[config.mk]
export PLATFORM = asap7
export DESIGN_NAME = wb_initiator
export DESIGN_NICKNAME = d
export VERILOG_FILES = /design/src/rtl/wb_initiator.sv
export SDC_FILE = /design/constraint.sdc
export NUM_CORES = 1
export LEC_CHECK = 0
export ABC_CLOCK_PERIOD_IN_PS = 510
export BUFFER_PORTS_ARGS = -buffer_cell BUFx2_ASAP7_75t_R
export CAP_MARGIN = 20
export CORE_ASPECT_RATIO = 1.5
export CORE_UTILIZATION = 53
export CORNER = WC
export CTS_CLUSTER_SIZE = 24
export DETAILED_ROUTE_END_ITERATION = 10
export PLACE_DENSITY = 0.82
export SLEW_MARGIN = 15
export SYNTH_ARGS = -nofsm -noshare
export SYNTH_HDL_FRONTEND = slang
export SYNTH_SLANG_ARGS = --single-unit
[constraint.sdc]
# times in ps, capacitances in fF
create_clock -name clk -period 510 [get_ports clk]
set_input_delay 102 -clock clk [delete_from_list [all_inputs] [get_ports clk]]
set_output_delay 102 -clock clk [all_outputs]
set_load 1 [all_outputs]
[src/rtl/wb_initiator.sv]
// Wishbone classic single-cycle initiator: command in, one bus cycle out, one response back.
// Latency: bus cycle starts 1 cycle after handshake; response 1 cycle after ack/timeout; stalls on rsp_ready.
module wb_initiator #(
  parameter int unsigned TIMEOUT_CYCLES = 16
) (
  input  logic        clk,
  input  logic        rst_n,
  input  logic        req_valid,
  output logic        req_ready,
  input  logic        req_we,
  input  logic [31:0] req_addr,
  input  logic [31:0] req_wdata,
  output logic        rsp_valid,
  input  logic        rsp_ready,
  output logic [31:0] rsp_rdata,
  output logic        rsp_err,
  output logic        cyc_o,
  output logic        stb_o,
  output logic        we_o,
  output logic [31:0] addr_o,
  output logic [31:0] data_o,
  input  logic [31:0] data_i,
  input  logic        ack_i,
  output logic [15:0] err_count
);

  typedef enum logic [1:0] {IDLE, BUS, RESP} state_t;

  localparam logic [15:0] TMO_LAST = 16'(TIMEOUT_CYCLES - 1);

  state_t      state_q, state_d;
  logic        req_ready_q, req_ready_d;
  logic        cyc_q, cyc_d;
  logic        we_q, we_d;
  logic [31:0] addr_q, addr_d;
  logic [31:0] data_q, data_d;
  logic        rsp_valid_q, rsp_valid_d;
  logic [31:0] rsp_rdata_q, rsp_rdata_d;
  logic        rsp_err_q, rsp_err_d;
  logic [15:0] err_count_q, err_count_d;
  logic [15:0] tmo_q, tmo_d;

  always_comb begin
    state_d     = state_q;
    req_ready_d = req_ready_q;
    cyc_d       = cyc_q;
    we_d        = we_q;
    addr_d      = addr_q;
    data_d      = data_q;
    rsp_valid_d = rsp_valid_q;
    rsp_rdata_d = rsp_rdata_q;
    rsp_err_d   = rsp_err_q;
    err_count_d = err_count_q;
    tmo_d       = tmo_q;
    case (state_q)
      IDLE: begin
        if (req_valid && req_ready_q) begin
          state_d     = BUS;
          req_ready_d = 1'b0;
          cyc_d       = 1'b1;
          we_d        = req_we;
          addr_d      = req_addr;
          data_d      = req_we ? req_wdata : 32'h0;
          tmo_d       = 16'h0;
        end else begin
          // ready comes up on the first edge after reset release
          req_ready_d = 1'b1;
        end
      end
      BUS: begin
        if (ack_i) begin
          state_d     = RESP;
          cyc_d       = 1'b0;
          rsp_valid_d = 1'b1;
          rsp_rdata_d = we_q ? 32'h0 : data_i;
          rsp_err_d   = 1'b0;
        end else if (tmo_q == TMO_LAST) begin
          state_d     = RESP;
          cyc_d       = 1'b0;
          rsp_valid_d = 1'b1;
          rsp_rdata_d = 32'h0;
          rsp_err_d   = 1'b1;
          if (err_count_q != 16'hFFFF) err_count_d = err_count_q + 16'd1;
        end else begin
          tmo_d = tmo_q + 16'd1;
        end
      end
      RESP: begin
        if (rsp_ready) begin
          state_d     = IDLE;
          rsp_valid_d = 1'b0;
          req_ready_d = 1'b1;
        end
      end
      default: state_d = IDLE;
    endcase
  end

  always_ff @(posedge clk or negedge rst_n) begin
    if (!rst_n) begin
      state_q     <= IDLE;
      req_ready_q <= 1'b0;
      cyc_q       <= 1'b0;
      we_q        <= 1'b0;
      addr_q      <= 32'h0;
      data_q      <= 32'h0;
      rsp_valid_q <= 1'b0;
      rsp_rdata_q <= 32'h0;
      rsp_err_q   <= 1'b0;
      err_count_q <= 16'h0;
      tmo_q       <= 16'h0;
    end else begin
      state_q     <= state_d;
      req_ready_q <= req_ready_d;
      cyc_q       <= cyc_d;
      we_q        <= we_d;
      addr_q      <= addr_d;
      data_q      <= data_d;
      rsp_valid_q <= rsp_valid_d;
      rsp_rdata_q <= rsp_rdata_d;
      rsp_err_q   <= rsp_err_d;
      err_count_q <= err_count_d;
      tmo_q       <= tmo_d;
    end
  end

  assign req_ready = req_ready_q;
  assign cyc_o     = cyc_q;
  assign stb_o     = cyc_q;
  assign we_o      = we_q;
  assign addr_o    = addr_q;
  assign data_o    = data_q;
  assign rsp_valid = rsp_valid_q;
  assign rsp_rdata = rsp_rdata_q;
  assign rsp_err   = rsp_err_q;
  assign err_count = err_count_q;

endmodule
[asap7_excerpts/config.mk]
# Excerpt of asap7/config.mk
# A value set with ?= is a default, which the design's own settings replace.
export DONT_USE_CELLS          = *x1p*_ASAP7* *xp*_ASAP7*
export DONT_USE_CELLS          += SDF* ICG*
export PLACE_DENSITY ?= 0.60
export MIN_ROUTING_LAYER       ?= M2
export MIN_CLK_ROUTING_LAYER   ?= M4
export MAX_ROUTING_LAYER       ?= M7
[asap7_excerpts/tech.lef]
# Excerpt of asap7/lef/asap7_tech_1x_201209.lef
LAYER M2
  TYPE ROUTING ;
  DIRECTION HORIZONTAL ;
  WIDTH 0.018 ;
  PITCH 0.045 0.036 ;
END M2
LAYER M3
  TYPE ROUTING ;
  DIRECTION VERTICAL ;
  PITCH 0.036 ;
  WIDTH 0.018 ;
END M3
LAYER M4
  TYPE ROUTING ;
  DIRECTION HORIZONTAL ;
  PITCH 0.048 ;
  WIDTH 0.024 ;
END M4
LAYER M5
  TYPE ROUTING ;
  DIRECTION VERTICAL ;
  PITCH 0.048 ;
  WIDTH 0.024 ;
END M5
LAYER M6
  TYPE ROUTING ;
  DIRECTION HORIZONTAL ;
  PITCH 0.064 ;
  WIDTH 0.032 ;
END M6
LAYER M7
  TYPE ROUTING ;
  DIRECTION VERTICAL ;
  PITCH 0.064 ;
  WIDTH 0.032 ;
  TYPE ROUTING ;
  DIRECTION VERTICAL ;
END M7
# Excerpt of asap7/lef/asap7sc7p5t_28_R_1x_220121a.lef
SITE asap7sc7p5t
  CLASS CORE ;
  SIZE 0.054 BY 0.270 ;
END asap7sc7p5t
[asap7_excerpts/setRC.tcl]
# Excerpt of asap7/setRC.tcl
# kohm/um and fF/um, for estimates until the routed wires are extracted.
set_layer_rc -layer M2 -resistance 4.62311E-02 -capacitance 1.84542E-01
set_layer_rc -layer M3 -resistance 3.63251E-02 -capacitance 1.53955E-01
set_layer_rc -layer M4 -resistance 2.03083E-02 -capacitance 1.89434E-01
set_layer_rc -layer M5 -resistance 1.93005E-02 -capacitance 1.71593E-01
set_layer_rc -layer M6 -resistance 1.18619E-02 -capacitance 1.76146E-01
set_layer_rc -layer M7 -resistance 1.25311E-02 -capacitance 1.47030E-01
set_wire_rc -signal -resistance 3.23151E-02 -capacitance 1.73323E-01
set_wire_rc -clock -resistance 5.13971E-02 -capacitance 1.44549E-01
[asap7_excerpts/cells.lib]
/* Parts of the Liberty data used for synthesis and timing (excerpt, values as in the source).
   Cells: for some kinds of gate, the type with the most total area after synthesis (run 1). It also
   covers part of the worst setup path after layout (run 1). Delay tables are given for some arcs of
   that path, cut to the rows and columns near its slews and loads. Where several tables fit an
   arc's edges, the slowest sets its delay; tables that set no delay on this path are left out. The
   other tables are samples, cut to their first index points. Units and nominal conditions, the same
   in each file, are given once. Other cells, attributes and tables are omitted. */
/* asap7/lib/NLDM/asap7sc7p5t_AO_RVT_SS_nldm_211120.lib.gz */
library (asap7sc7p5t_AO_RVT_SS_nldm_211120) {
  delay_model : table_lookup;
  capacitive_load_unit (1,ff);
  leakage_power_unit : "1pW";
  time_unit : "1ps";
  voltage_unit : "1V";
  input_threshold_pct_fall : 50;
  input_threshold_pct_rise : 50;
  nom_temperature : 100;
  nom_voltage : 0.63;
  output_threshold_pct_fall : 50;
  output_threshold_pct_rise : 50;
  slew_lower_threshold_pct_fall : 10;
  slew_lower_threshold_pct_rise : 10;
  slew_upper_threshold_pct_fall : 90;
  slew_upper_threshold_pct_rise : 90;
  operating_conditions (PVT_0P63V_100C) {
    process : 1;
    temperature : 100;
    voltage : 0.63;
  }
  cell (AO21x1_ASAP7_75t_R) {
    area : 0.08748;
    leakage_power () {
      value : 1595.57;
    }
    pin (Y) {
      direction : output;
      function : "(A1 * A2) + (B)";
      max_capacitance : 46.08;
    }
    pin (A1) {
      direction : input;
      capacitance : 0.514506;
    }
    pin (A2) {
      direction : input;
      capacitance : 0.528252;
    }
    pin (B) {
      direction : input;
      capacitance : 0.529141;
    }
  }
}
/* asap7/lib/NLDM/asap7sc7p5t_INVBUF_RVT_SS_nldm_220122.lib.gz */
library (asap7sc7p5t_INVBUF_RVT_SS_nldm_211120) {
  cell (INVx1_ASAP7_75t_R) {
    area : 0.04374;
    leakage_power () {
      value : 707.158;
    }
    pin (Y) {
      direction : output;
      function : "!A";
      max_capacitance : 46.08;
    }
    pin (A) {
      direction : input;
      capacitance : 0.578766;
    }
  }
}
/* asap7/lib/NLDM/asap7sc7p5t_SEQ_RVT_SS_nldm_220123.lib */
library (asap7sc7p5t_SEQ_RVT_SS_nldm_220123) {
  lu_table_template (delay_template_7x7) {
    variable_1 : input_net_transition;
    variable_2 : total_output_net_capacitance;
  }
  power_lut_template (passive_power_template_7x1) {
    variable_1 : input_transition_time;
  }
  cell (DFFASRHQNx1_ASAP7_75t_R) {
    area : 0.37908;
    leakage_power () {
      value : 4004.39;
    }
    pin (QN) {
      direction : output;
      function : "IQN";
      max_capacitance : 46.08;
      timing () {
        related_pin : "CLK";
        timing_sense : non_unate;
        timing_type : rising_edge;
        cell_fall (delay_template_7x7) {
          index_1 ("20, 40");
          index_2 ("2.88, 5.76");
          values ( \
            "109.433, 129.978", \
            "116.347, 136.878" \
          );
        }
      }
    }
    pin (CLK) {
      direction : input;
      capacitance : 0.433982;
      internal_power () {
        when : "(!D * !RESETN * !SETN * !QN)";
        rise_power (passive_power_template_7x1) {
          index_1 ("5, 10, 20");
          values ( \
            "0.212268, 0.210696, 0.208206" \
          );
        }
      }
    }
    pin (D) {
      direction : input;
      capacitance : 0.527811;
    }
    pin (RESETN) {
      direction : input;
      capacitance : 0.704025;
    }
    pin (SETN) {
      direction : input;
      capacitance : 1.02641;
    }
    ff (IQN,IQNN) {
      clear : "!SETN";
      clocked_on : "CLK";
      next_state : "!D";
      preset : "!RESETN";
    }
  }
}
/* asap7/lib/NLDM/asap7sc7p5t_SIMPLE_RVT_SS_nldm_211120.lib.gz */
library (asap7sc7p5t_SIMPLE_RVT_SS_nldm_211120) {
  lu_table_template (delay_template_7x7_x1) {
    variable_1 : input_net_transition;
    variable_2 : total_output_net_capacitance;
  }
  cell (AND4x1_ASAP7_75t_R) {
    area : 0.10206;
    leakage_power () {
      value : 1383.4;
    }
    pin (Y) {
      direction : output;
      function : "(A * B * C * D)";
      max_capacitance : 46.08;
    }
    pin (A) {
      direction : input;
      capacitance : 0.553061;
    }
    pin (B) {
      direction : input;
      capacitance : 0.510941;
    }
    pin (C) {
      direction : input;
      capacitance : 0.507309;
    }
    pin (D) {
      direction : input;
      capacitance : 0.526481;
    }
  }
  cell (NOR2x2_ASAP7_75t_R) {
    area : 0.1458;
    pin (Y) {
      direction : output;
      function : "(!A * !B)";
      max_capacitance : 92.16;
      timing () {
        related_pin : "A";
        timing_sense : negative_unate;
        timing_type : combinational;
        cell_rise (delay_template_7x7_x1) {
          index_1 ("80, 160");
          index_2 ("5.76, 11.52");
          values ( \
            "45.5612, 66.0357", \
            "55.9576, 81.1861" \
          );
        }
      }
    }
    pin (A) {
      direction : input;
      capacitance : 1.81013;
    }
    pin (B) {
      direction : input;
      capacitance : 1.92722;
    }
  }
  cell (OR4x1_ASAP7_75t_R) {
    area : 0.10206;
    pin (Y) {
      direction : output;
      function : "(A) + (B) + (C) + (D)";
      max_capacitance : 46.08;
      timing () {
        related_pin : "A";
        timing_sense : positive_unate;
        timing_type : combinational;
        cell_fall (delay_template_7x7_x1) {
          index_1 ("20, 40, 80, 160");
          index_2 ("1.44, 2.88");
          values ( \
            "58.6737, 68.78", \
            "63.5329, 73.6193", \
            "73.7112, 83.9587", \
            "87.9599, 98.5347" \
          );
        }
      }
    }
    pin (A) {
      direction : input;
      capacitance : 0.553988;
    }
    pin (B) {
      direction : input;
      capacitance : 0.50988;
    }
    pin (C) {
      direction : input;
      capacitance : 0.505853;
    }
    pin (D) {
      direction : input;
      capacitance : 0.524946;
    }
  }
  cell (OR5x1_ASAP7_75t_R) {
    area : 0.11664;
    pin (Y) {
      direction : output;
      function : "(A) + (B) + (C) + (D) + (E)";
      max_capacitance : 46.08;
      timing () {
        related_pin : "E";
        timing_sense : positive_unate;
        timing_type : combinational;
        cell_rise (delay_template_7x7_x1) {
          index_1 ("20, 40, 80, 160");
          index_2 ("0.72, 1.44");
          values ( \
            "32.668, 38.0553", \
            "40.0148, 45.3388", \
            "51.897, 57.3202", \
            "68.3798, 74.0631" \
          );
        }
        cell_fall (delay_template_7x7_x1) {
          index_1 ("10, 20, 40");
          index_2 ("5.76, 11.52");
          values ( \
            "108.141, 139.049", \
            "110.042, 140.961", \
            "113.129, 144.065" \
          );
        }
      }
    }
    pin (A) {
      direction : input;
      capacitance : 0.483058;
    }
    pin (B) {
      direction : input;
      capacitance : 0.434739;
    }
    pin (C) {
      direction : input;
      capacitance : 0.433194;
    }
    pin (D) {
      direction : input;
      capacitance : 0.434474;
    }
    pin (E) {
      direction : input;
      capacitance : 0.47167;
    }
  }
  cell (XNOR2x2_ASAP7_75t_R) {
    area : 0.16038;
    pin (Y) {
      direction : output;
      function : "(A * B) + (!A * !B)";
      max_capacitance : 92.16;
      timing () {
        related_pin : "B";
        timing_sense : positive_unate;
        timing_type : combinational;
        when : "A";
        cell_rise (delay_template_7x7_x1) {
          index_1 ("20, 40");
          index_2 ("1.44, 2.88");
          values ( \
            "36.9733, 42.9081", \
            "43.8652, 49.7639" \
          );
        }
      }
    }
    pin (A) {
      direction : input;
      capacitance : 0.902191;
    }
    pin (B) {
      direction : input;
      capacitance : 0.858791;
    }
  }
}
Word-level counts from Yosys, hierarchy flattened. Index checks and enable logic that the tools add are counted.

Register bits: 135. Input port bits: 102. Word-level logic and storage cells: 62.

Add/sub/neg operators: 2. Equal/unequal tests: 9. Muxes and demuxes: 25. Bitwise logic cells: 1. Reduce and logical (&&, ||, !) cells: 14.

Operators by type and width (number): $mux 32 (4); $mux 16 (3); $add 16x1->16 const B (2); $pmux 16 s2 (1); $eq 16x4->1 const B (1); $ne 16x16->1 const B (1); $mux 1 (9); $reduce_and 3->1 (3); $mux 2 (4); $ne 2x2->1 const B (4); $reduce_and 4->1 (2); $reduce_bool 2->1 (4); $pmux 1 s2 (3); $pmux 2 s3 (1); $reduce_and 2->1 (3); $ne 3x3->1 const B (1); $eq 2x1->1 const B (1); $eq 2x2->1 const B (1); $logic_not 2->1 (1); $logic_and 1x1->1 (1); $not 1->1 (1).

Depth between registers and ports, before layout. Gate-level depths: netlist (run 1).

Word-level depth: 4. Gate-level depth with buffers: 8. Depth with buffers taken out: 5.

Worst setup path before layout (run 1). No wires, ideal clock.

Path type: reg2reg. From: register tmo_q[12]. To: register err_count_q[15], in the netlist err_count[15]. Data arrival time: 402.7 ps. Data required time: 471.7 ps. Setup slack: 69.0 ps. Stages on the path, launching flop included: 7. Path buffers: 1. Clock period less this slack: 441.0 ps. Path through: DFFASRHQNx1 AND4x1 AND4x1 NAND3x1 BUFx3 OR5x1 NAND2x1.

Cells in the longest elaborated chain, start to end: 2.

Ends and longest elaborated chain: start: declaration (RTL line 41) `logic [15:0] tmo_q, tmo_d;`; start signal: assignment (RTL line 123) `tmo_q <= tmo_d;`; $eq 16x4->1 (RTL line 77) `end else if (tmo_q == TMO_LAST) begin`; $reduce_and 4->1 (no source line); end signal: assignment (RTL line 122) `err_count_q <= err_count_d;`; end: declaration (RTL line 40) `logic [15:0] err_count_q, err_count_d;`.

No other way between the ends. A chain may end at the register's enable or synchronous reset.

Final worst setup path (run 1).
From: register err_count_q[6], in the netlist err_count[6]. To: register err_count_q[8], in the netlist err_count[8].

Cells in the longest elaborated chain, start to end: 2. Elaborated cells between the ends (all ways): 3. Classes of those cells: 1 x add/sub; 1 x eq/ne; 1 x reduce/logical.

Ends and longest elaborated chain: parallel branches: the longest is 2 deep, another holds $add 16x1->16.

Parallel ways; which one is timed is not known.

The excerpt's cells in the synthesized netlist (run 1).
Cells by type: DFFASRHQNx1 (number 135, area of all instances 51.176 µm²); AO21x1 (number 102, area of all instances 8.923 µm²); INVx1 (number 128, area of all instances 5.599 µm²); AND4x1 (number 42, area of all instances 4.287 µm²); XNOR2x2 (number 10, area of all instances 1.604 µm²); OR4x1 (number 12, area of all instances 1.225 µm²); OR5x1 (number 5, area of all instances 0.583 µm²); NOR2x2 (number 1, area of all instances 0.146 µm²); types not in the excerpt (28) (number 205, area of all instances 19.275 µm²); total (number 640, area of all instances 92.816 µm²).

Worst setup path after layout (run 1), arc by arc. Extracted parasitics: loads include the wires, and delays are computed at the effective capacitance, not at the whole load.

Path type: reg2reg. Clock arrival at the launching flip-flop: 123.0 ps.

Arc by arc: DFFASRHQNx1 (timing arc CLK->QN, transitions rise->fall, wire delay to the input 0.0 ps, input transition 22.6 ps, load capacitance 3.14 fF, cell delay 112.1 ps); OR4x1 (timing arc A->Y, transitions fall->fall, wire delay to the input 0.3 ps, input transition 63.1 ps, load capacitance 1.60 fF, cell delay 70.5 ps); OR5x1 (timing arc E->Y, transitions fall->fall, wire delay to the input 0.1 ps, input transition 32.4 ps, load capacitance 6.79 fF, cell delay 117.2 ps); NOR2x2 (timing arc A->Y, transitions fall->rise, wire delay to the input 0.4 ps, input transition 89.8 ps, load capacitance 6.60 fF, cell delay 49.5 ps); OR5x1 (timing arc E->Y, transitions rise->rise, wire delay to the input 1.1 ps, input transition 66.2 ps, load capacitance 0.94 fF, cell delay 49.4 ps); XNOR2x2 (timing arc B->Y, transitions rise->rise, wire delay to the input 0.1 ps, input transition 25.1 ps, load capacitance 0.73 fF, cell delay 35.8 ps).

Data arrival time: 559.5 ps. Data required time: 599.7 ps. Setup slack: 40.2 ps.

==> impl_metrics.yaml, run 1 <==
routing:
  drtIter0Drc: 109
  ant_nets: 0
  dr.pass1.iters: 4
  via_per_inst: 6.35
  wirelength_mm: 2.07
  drc: 0
  vias: 7126
  wl_per_cell_um: 1.84
finish:
  final_layout_size_suffix_gt1_frac: 0.351
  seqCellArea_um2: 51.2
  nNetsFinal: 1093
  areaGrowthSynthToFinish_pct: 30.9
  num-fill-cells: 928
  multi_input_area_um2: 32.3
  post-route-util: 0.710
  final_cells: 1122
  diodes: 0
placement:
  gp_congestion: 0.597
  dp_cells: 1090
  hpwl_mm: 1.57
  place_worst_setup_slack_ps: 49.6
  port_buffers: 219
timing:
  clock_skew_ps: 7.98
  relSlewSlack: 0.393
  whs_ps: 3.17
  fin_ws_ps: 40.2
  period_share: 0.921
  hold_violations: 0
  final-setup-viol-count: 0
  worst_slew_pin_slew_ps: 194
  rsz0062_at_grt: "false"
  slew_violations: 0
  fmax_ghz: 2.13
  min_period_ps: 470
  fin_tns_setup_ps: 0
clocking:
  cts_tree: "done"
  clk_latency_ps: 124
  cts-buffers-inserted: 17
  post_cts_resized: 0
  htreeDepth: 4
  cts_sinks: 135
  ctsHoldBuffers: 0
  cts.path.max_buffers: 2
  cts_root_buffer: "BUFx4"
  cts_setup_buffers: 0
  clk_pin_slew_ps: 23
synth:
  ys_types: 36
  yosys_register_bits: 135
  synth.top_cell.area_share: 0.551
  synth.largest_area_cell: "DFFASRHQNx1"
  synth_cells: 640
  synth_compound_area_frac: 0.145
  synth_area_leaders: "DFFASRHQNx1 (55%), AO21x1 (9.6%), INVx1 (6.0%)"
  synth_comb_area_leader: "simple AND/OR/NAND/NOR gates"
  yosysSeqAreaShare: 0.551
  syn_avg_cell_area_um2: 0.145
  synth-xor-area-share: 0.0173
  synth-adder-area-share: 0
  syn_area_um2: 92.8
  ys_warn_count: 1
  synthSimpleGateAreaFrac: 0.185
grt:
  grt_max_degree: 69
  grt_pass1_wl_mm: 3.27
  grt_pass1_vias: 6867
  grt_overflow_total: 0
  grt_util_all_layers: 0.109
critical_path:
  cp-end-kind: "flip-flop"
  crit_fanout: 10
  critical_path_class: "flip-flop to flip-flop"
  cp.arrival_ps: 560
  required_ps: 600
  r2r_start: "err_count[6]$_DFFE_PN0P_"
  setup.worst_path.start: "err_count[6]$_DFFE_PN0P_"
  startpoint_type: "flip-flop"
job:
  cap_violations: 0
floorplanning:
  die_area_um2: 233
  pin_count: 220
  die_y_um: 18.2
  num_rows: 59
  start_util: 0.542
  core_area_um2: 171
  die_w_um: 12.8
run_status:
  status: "finished, final reports clean"
power_and_ir_drop:
  p_leak_uw: 1.24
  power-per-cell-area_nw_per_um2: 8340
  peakVddDrop_v: 0.00550
worst_hold_path:
  hold_path.class: "input pin to asynchronous set/reset pin"
power breakdown:
| group | total [uW] | switching [uW] | internal (uW) |
|---|---|---|---|
| registers | 375 | 32.2 | 343 |
| logic | 402 | 208 | 193 |
| clock network | 237 | 104 | 133 |
| total | 1010 | 344 | 668 |
cells in the final DEF (no fill, tap or decap), types with 11 or more instances in the layout:
| cell | n |
|---|---|
| AND4x1 | 42 |
| NOR2x1 | 11 |
| AND3x1 | 35 |
| TIEHIx1 | 135 |
| OAI21x1 | 11 |
| AO21x1 | 102 |
| OR4x1 | 12 |
| BUFx10 | 18 |
| DFFASRHQNx1 | 135 |
| INVx1 | 128 |
| OR3x1 | 16 |
| BUFx2 | 238 |
| AND2x2 | 38 |
cells in the mapped netlist, drive strengths merged:
cell type  instances
AND2              38
AND3              35
AND4              43
AND5               3
AO21             104
AO22               1
AO221              1
AO32               3
AOI21              3
AOI211             1
AOI22              1
BUF               46
DFFASRHQN        135
INV              128
NAND2              6
NAND3              1
NOR2              12
NOR3               1
OA21               7
OA211              7
OA31               1
OAI21             11
OR2                3
OR3               18
OR4               15
OR5                5
TIEHI              1
XNOR2             10
metrics by stage:
step / instance area, um2 / total power [uW]
4_1_cts: 122 / 1020
5_1_grt: 122 / 1050
2_1_floorplan: 98.7 / 648
3_5_place_dp: 117 / 782
3_3_place_gp: 117 / 777
6_report: 122 / 1010
logic make-up after synthesis:
kind of cell / Yosys count
simple gates: 180
other cells: 1
buf+inv: 174
xor+xnor: 10
flops: 135
compound gates: 140
cell type report:
type	count	area share
Tap cell	118	0.0283
Timing Repair Buffer	244	0.149
Clock buffer	20	0.0317
Tie cell	135	0.0486
Clock inverter	12	0.00936
Inverter	128	0.0461
Multi-Input combinational cell	330	0.265
Sequential cell	135	0.421
worst max-delay path, cell delays in order, from the launching register on:
cell and delay [ps]:
DFFASRHQNx1 112, OR4x1 70, OR5x1 117, NOR2x2 50, OR5x1 49, XNOR2x2 36
worst paths after layout:
path                       slack (ps)  depth (start not counted)                         to
hold reg to reg                    85                          1      rsp_valid$_DFFE_PN0P_
max in group asynchronous         339                          2  rsp_rdata[10]$_DFFE_PN0P_
hold / removal                      3                          1     addr_o[18]$_DFFE_PN0P_
min in group clk                   13                          3     state_q[1]$_DFFE_PN0P_
setup / recovery                   40                          5   err_count[8]$_DFFE_PN0P_
setup reg to reg                   40                          5   err_count[8]$_DFFE_PN0P_
registers in the layout, indices dropped and copies added (netlist names):
register / cells
cyc_o: 1
state_q: 2
we_o: 1
rsp_valid: 1
req_ready: 1
rsp_rdata: 32
addr_o: 32
data_o: 32
rsp_err: 1
err_count: 16
tmo_q: 16
routing by layer:
| metal | wire (um) | global-route usage |
|---|---|---|
| M2 | 654 | 0.220 |
| M3 | 999 | 0.218 |
| M4 | 261 | 0.0533 |
| M5 | 153 | 0.0470 |
| M6 | 0 | 0 |
| M7 | 0 | 0 |
No activity file was read; power rests on OpenSTA's default activity.
==> inputs of run 2 (changes only) <==
HOLD_SLACK_MARGIN = 12.0   (was unset)
RECOVER_POWER = 50   (was unset)
==> impl_metrics.yaml, run 2 (synthesized netlist as in run 1, its figures left out) <==
run_status:
  status: "finished with violations"
  violations: "slew limit"
floorplanning:
  start_util: 0.542
  pin_count: 220
  die_y_um: 18.2
  die_area_um2: 233
  num_rows: 59
  die_w_um: 12.8
  core_area_um2: 171
clocking:
  clk_latency_ps: 124
  htreeDepth: 4
  cts_tree: "done"
  cts_setup_buffers: 0
  cts_sinks: 135
  cts-buffers-inserted: 17
  cts_root_buffer: "BUFx4"
  clk_pin_slew_ps: 24
  cts.path.max_buffers: 2
critical_path:
  path_cells: "OR4x1 > OR5x1 > NOR2x2 > OR5x1 > XNOR2x2"
  r2r_start: "err_count[6]$_DFFE_PN0P_"
  cp-end-kind: "flip-flop"
  cp_slowest_cell: "OR5x1"
  cp.arrival_ps: 559
  startpoint_type: "flip-flop"
  required_ps: 600
  crit_fanout: 10
  critical_path_class: "flip-flop to flip-flop"
  reg2reg_depth: 5
  worst_path_most_repeated_cell: "OR5x1"
  rrSetupSlack_ps: 40
  slowest_delay_ps: 117
  r2r_end: "err_count[8]$_DFFE_PN0P_"
routing:
  wl_per_cell_um: 1.85
  drc: 0
  vias: 7165
  ant_nets: 0
  dr.pass1.iters: 4
  drtIter0Drc: 116
  via_per_inst: 6.37
  wirelength_mm: 2.08
worst_hold_path:
  holdPathEnd: "data_o[16]$_DFFE_PN0P_"
  hold_path.startpoint: "req_wdata[16]"
  hold_path_depth: 3
  hold_path.class: "input pin to flip-flop"
finish:
  layout_commonest_cell: "BUFx2"
  nNetsFinal: 1095
  final_layout_size_suffix_gt1_frac: 0.352
  layout_common_cells: "BUFx2 (244), DFFASRHQNx1 (135), TIEHIx1 (135), INVx1 (128), AO21x1 (102)"
  diodes: 0
  areaGrowthSynthToFinish_pct: 30.9
timing:
  hold_violations: 0
  clock_skew_ps: 8.04
  fmax_ghz: 2.13
  fin_tns_setup_ps: 0
  rsz0062_at_grt: "false"
  min_period_ps: 470
  slew_violations: 63
  final-setup-viol-count: 0
  worst_slew_pin_slew_ps: 416
  whs_ps: 24.3
  relSlewSlack: -0.299
  period_share: 0.921
placement:
  gp_congestion: 0.597
  port_buffers: 219
  hpwl_mm: 1.57
grt:
  grt_pass1_vias: 6884
  grt_util_all_layers: 0.109
  grt_pass1_wl_mm: 3.28
  grt_max_degree: 69
  grt_overflow_total: 0
power_and_ir_drop:
  finalPower_uw: 1010
  p_leak_uw: 1.24
  peakVddDrop_v: 0.00550
  power-per-cell-area_nw_per_um2: 8350
job:
  cap_violations: 0
-- run 2: worst max path at each step --
| stage | from | end | slack [ps] | depth (start not counted) |
|---|---|---|---|---|
| 4_1_cts | err_count[6]$_DFFE_PN0P_ | err_count[8]$_DFFE_PN0P_ | 44 | 5 |
| 6_report | err_count[6]$_DFFE_PN0P_ | err_count[8]$_DFFE_PN0P_ | 40 | 5 |
| 3_5_place_dp | err_count[6]$_DFFE_PN0P_ | err_count[5]$_DFFE_PN0P_ | 50 | 5 |
| 3_3_place_gp | err_count[6]$_DFFE_PN0P_ | err_count[8]$_DFFE_PN0P_ | 55 | 5 |
| 2_1_floorplan | tmo_q[12]$_DFFE_PN0P_ | err_count[15]$_DFFE_PN0P_ | 69 | 6 |
| 5_1_grt | tmo_q[0]$_DFFE_PN0P_ | rsp_rdata[26]$_DFFE_PN0P_ | 26 | 6 |
-- run 2: area by class of cell --
type / count / area, um2
fill: 928 / 49.7
tap: 118 / 3.44
tie: 135 / 5.90
timing repair buffer: 246 / 18.1
clock buffer: 20 / 3.85
multi-input combinational: 330 / 32.3
inverter: 128 / 5.60
clock inverter: 12 / 1.14
sequential: 135 / 51.2
-- run 2: through the flow --
stage / utilization / instances / cell area [um2] / worst slack [ps]
6_report: 0.710 / 1124 / 121 / 40.3
5_1_grt: 0.710 / 1124 / 121 / 25.9
4_1_cts: 0.711 / 1124 / 122 / 43.9
3_5_place_dp: 0.681 / 1090 / 117 / 49.6
3_3_place_gp: 0.681 / 1090 / 117 / 54.6
2_1_floorplan: - / 774 / 98.7 / 69.0
-- run 2: worst max-delay path: cells and delay by family, from the launching register on --
| family | cells | cell delay, ps |
|---|---|---|
| xor+xnor | 1 | 36 |
| simple gates | 4 | 287 |
| flops | 1 | 112 |
-- run 2: routing by layer --
layer  wire length [um]  GRT usage  vias to the layer above
M1                    -          -                     2681
M2                  652      0.220                     3789
M3                 1010      0.219                      558
M4                  265     0.0533                      137
M5                  149     0.0470                        0
M6                    0          0                        0
M7                    0          0                        -
-- run 2: power by group --
group          switching (uW)  internal [uW]  total (uW)
Sequential               32.3            343         375
Combinational             208            193         402
Clock                     104            133         237
-- run 2: repair_timing --
item / 4_1_cts / 5_1_grt
resized for setup: 0 / 0
endpoints found under the hold margin: 10 / 0
endpoints found under the setup margin: 0 / 0
hold buffers: 2 / 0
==> inputs of run 3 (changes only) <==
BUFFER_PORTS_ARGS = unset   (was -buffer_cell BUFx2_ASAP7_75t_R)
CORE_UTILIZATION = 63   (was 53)
DONT_BUFFER_PORTS = 1   (was unset)
PLACE_DENSITY = 0.81   (was 0.82)
==> impl_metrics.yaml, run 3 (synthesized netlist as in run 1, its figures left out) <==
critical_path:
  slowest_delay_ps: 102
  worst_path_most_repeated_cell: "AND4x1"
  startpoint_type: "flip-flop"
  reg2reg_depth: 6
  cp_slowest_cell: "AO21x1"
  required_ps: 619
  r2r_start: "tmo_q[10]$_DFFE_PN0P_"
  cp.arrival_ps: 583
  path_cells: "AND4x1 > AND4x1 > AO21x1 > BUFx2 > OAI21x1 > OA211x2"
  cp-end-kind: "flip-flop"
  crit_fanout: 15
  critical_path_class: "flip-flop to flip-flop"
  r2r_end: "tmo_q[1]$_DFFE_PN0P_"
  rrSetupSlack_ps: 35
finish:
  post-route-util: 0.814
  layout_common_cells: "BUFx2 (188), DFFASRHQNx1 (135), TIEHIx1 (135), INVx1 (128), AO21x1 (102)"
  layout_commonest_cell: "BUFx2"
  num-fill-cells: 561
  nNetsFinal: 1042
  final_layout_size_suffix_gt1_frac: 0.315
  diodes: 0
  areaGrowthSynthToFinish_pct: 26.4
routing:
  dr.pass1.iters: 4
  wirelength_mm: 2.28
  vias: 7347
  via_per_inst: 6.93
  drtIter0Drc: 206
  drc: 0
  wl_per_cell_um: 2.15
  ant_nets: 0
timing:
  hold_violations: 0
  clock_skew_ps: 8.02
  fin_tns_setup_ps: 0
  final-setup-viol-count: 0
  relSlewSlack: 0.105
  worst_slew_pin_slew_ps: 286
  min_period_ps: 475
  slew_violations: 0
  period_share: 0.931
  rsz0062_at_grt: "false"
  fmax_ghz: 2.11
run_status:
  status: "finished, final reports clean"
clocking:
  htreeDepth: 4
  cts_tree: "done"
  cts_sinks: 135
  cts_root_buffer: "BUFx4"
  clk_latency_ps: 122
  cts-buffers-inserted: 17
  cts.path.max_buffers: 2
  clk_pin_slew_ps: 23
grt:
  grt_pass1_vias: 6849
  grt_util_all_layers: 0.138
  grt_pass1_wl_mm: 3.49
  grt_overflow_total: 0
  grt_max_degree: 136
floorplanning:
  core_area_um2: 144
  die_y_um: 16.9
  pin_count: 220
  die_area_um2: 201
  die_w_um: 11.9
  start_util: 0.644
  num_rows: 54
power_and_ir_drop:
  power-per-cell-area_nw_per_um2: 8060
  finalPower_uw: 946
  peakVddDrop_v: 0.00374
  p_leak_uw: 1.20
job:
  cap_violations: 0
worst_hold_path:
  holdPathEnd: "req_ready$_DFFE_PN0P_"
  hold_path.startpoint: "rsp_ready"
  hold_path.class: "input pin to flip-flop"
  hold_path_depth: 2
placement:
  gp_congestion: 0.593
  port_buffers: 0
  hpwl_mm: 1.40
[run 3: changes by cell type in the layout (fill, tap and decap cells not counted), sizes merged]
| cell | previous run | this run |
|---|---|---|
| CKINVDC | 0 | 1 |
| BUF | 266 | 211 |
[run 3: routing by layer]
metal	up-vias	GRT usage	wire, um
M1	2574	-	-
M2	3829	0.257	589
M3	791	0.303	1200
M4	149	0.0679	359
M5	2	0.0482	130
M6	2	0	0
M7	-	0	1
[run 3: metrics by stage]
stage | worst slack (ps) | instance area (um2) | instances | hold slack [ps]
6_report | 35.1 | 117 | 1060 | 24.6
3_3_place_gp | 54.8 | 100 | 860 | 77.3
5_1_grt | 29.6 | 117 | 1060 | 16.5
2_1_floorplan | 69.0 | 98.7 | 774 | 73.8
4_1_cts | 42.3 | 117 | 1054 | 12.8
3_5_place_dp | 47.3 | 100 | 860 | 77.3
[run 3: power breakdown]
group | leakage (uW) | total (uW) | internal, uW | switching [uW]
registers | 0.294 | 375 | 343 | 31.7
logic | 0.812 | 342 | 139 | 202
clock network | 0.0928 | 229 | 124 | 104
total | 1.20 | 946 | 606 | 338
[run 3: how the worst max path moves through the flow]
stage / from / endpoint / cells past startpoint
after detailed placement: err_count[6]$_DFFE_PN0P_ / err_count[8]$_DFFE_PN0P_ / 5
after global routing: tmo_q[10]$_DFFE_PN0P_ / tmo_q[1]$_DFFE_PN0P_ / 6
final: tmo_q[10]$_DFFE_PN0P_ / tmo_q[1]$_DFFE_PN0P_ / 6
after CTS: tmo_q[10]$_DFFE_PN0P_ / tmo_q[1]$_DFFE_PN0P_ / 6
after floorplan: tmo_q[12]$_DFFE_PN0P_ / err_count[15]$_DFFE_PN0P_ / 6
after global placement: err_count[6]$_DFFE_PN0P_ / err_count[5]$_DFFE_PN0P_ / 5
[run 3: what timing repair did]
item	CTS	global route
setup buffers	0	0
hold buffers	163	4
hold endpoints to repair	234	41
[run 3: cell type report]
type,instances,area (um2),share of cell area
tie,135,5.90,0.0503
timing repair buffer,193,14.3,0.122
sequential,135,51.2,0.436
tap,108,3.15,0.0268
multi-input combinational,330,32.3,0.275
clock buffer,18,3.54,0.0302
inverter,128,5.60,0.0477
clock inverter,13,1.41,0.0121
[run 3: worst max-delay path: cells and delay by family (launching register included)]
family	cells	cell delay (ps)
compound gates	3	178
buf+inv	1	75
flops	1	91
simple gates	2	116
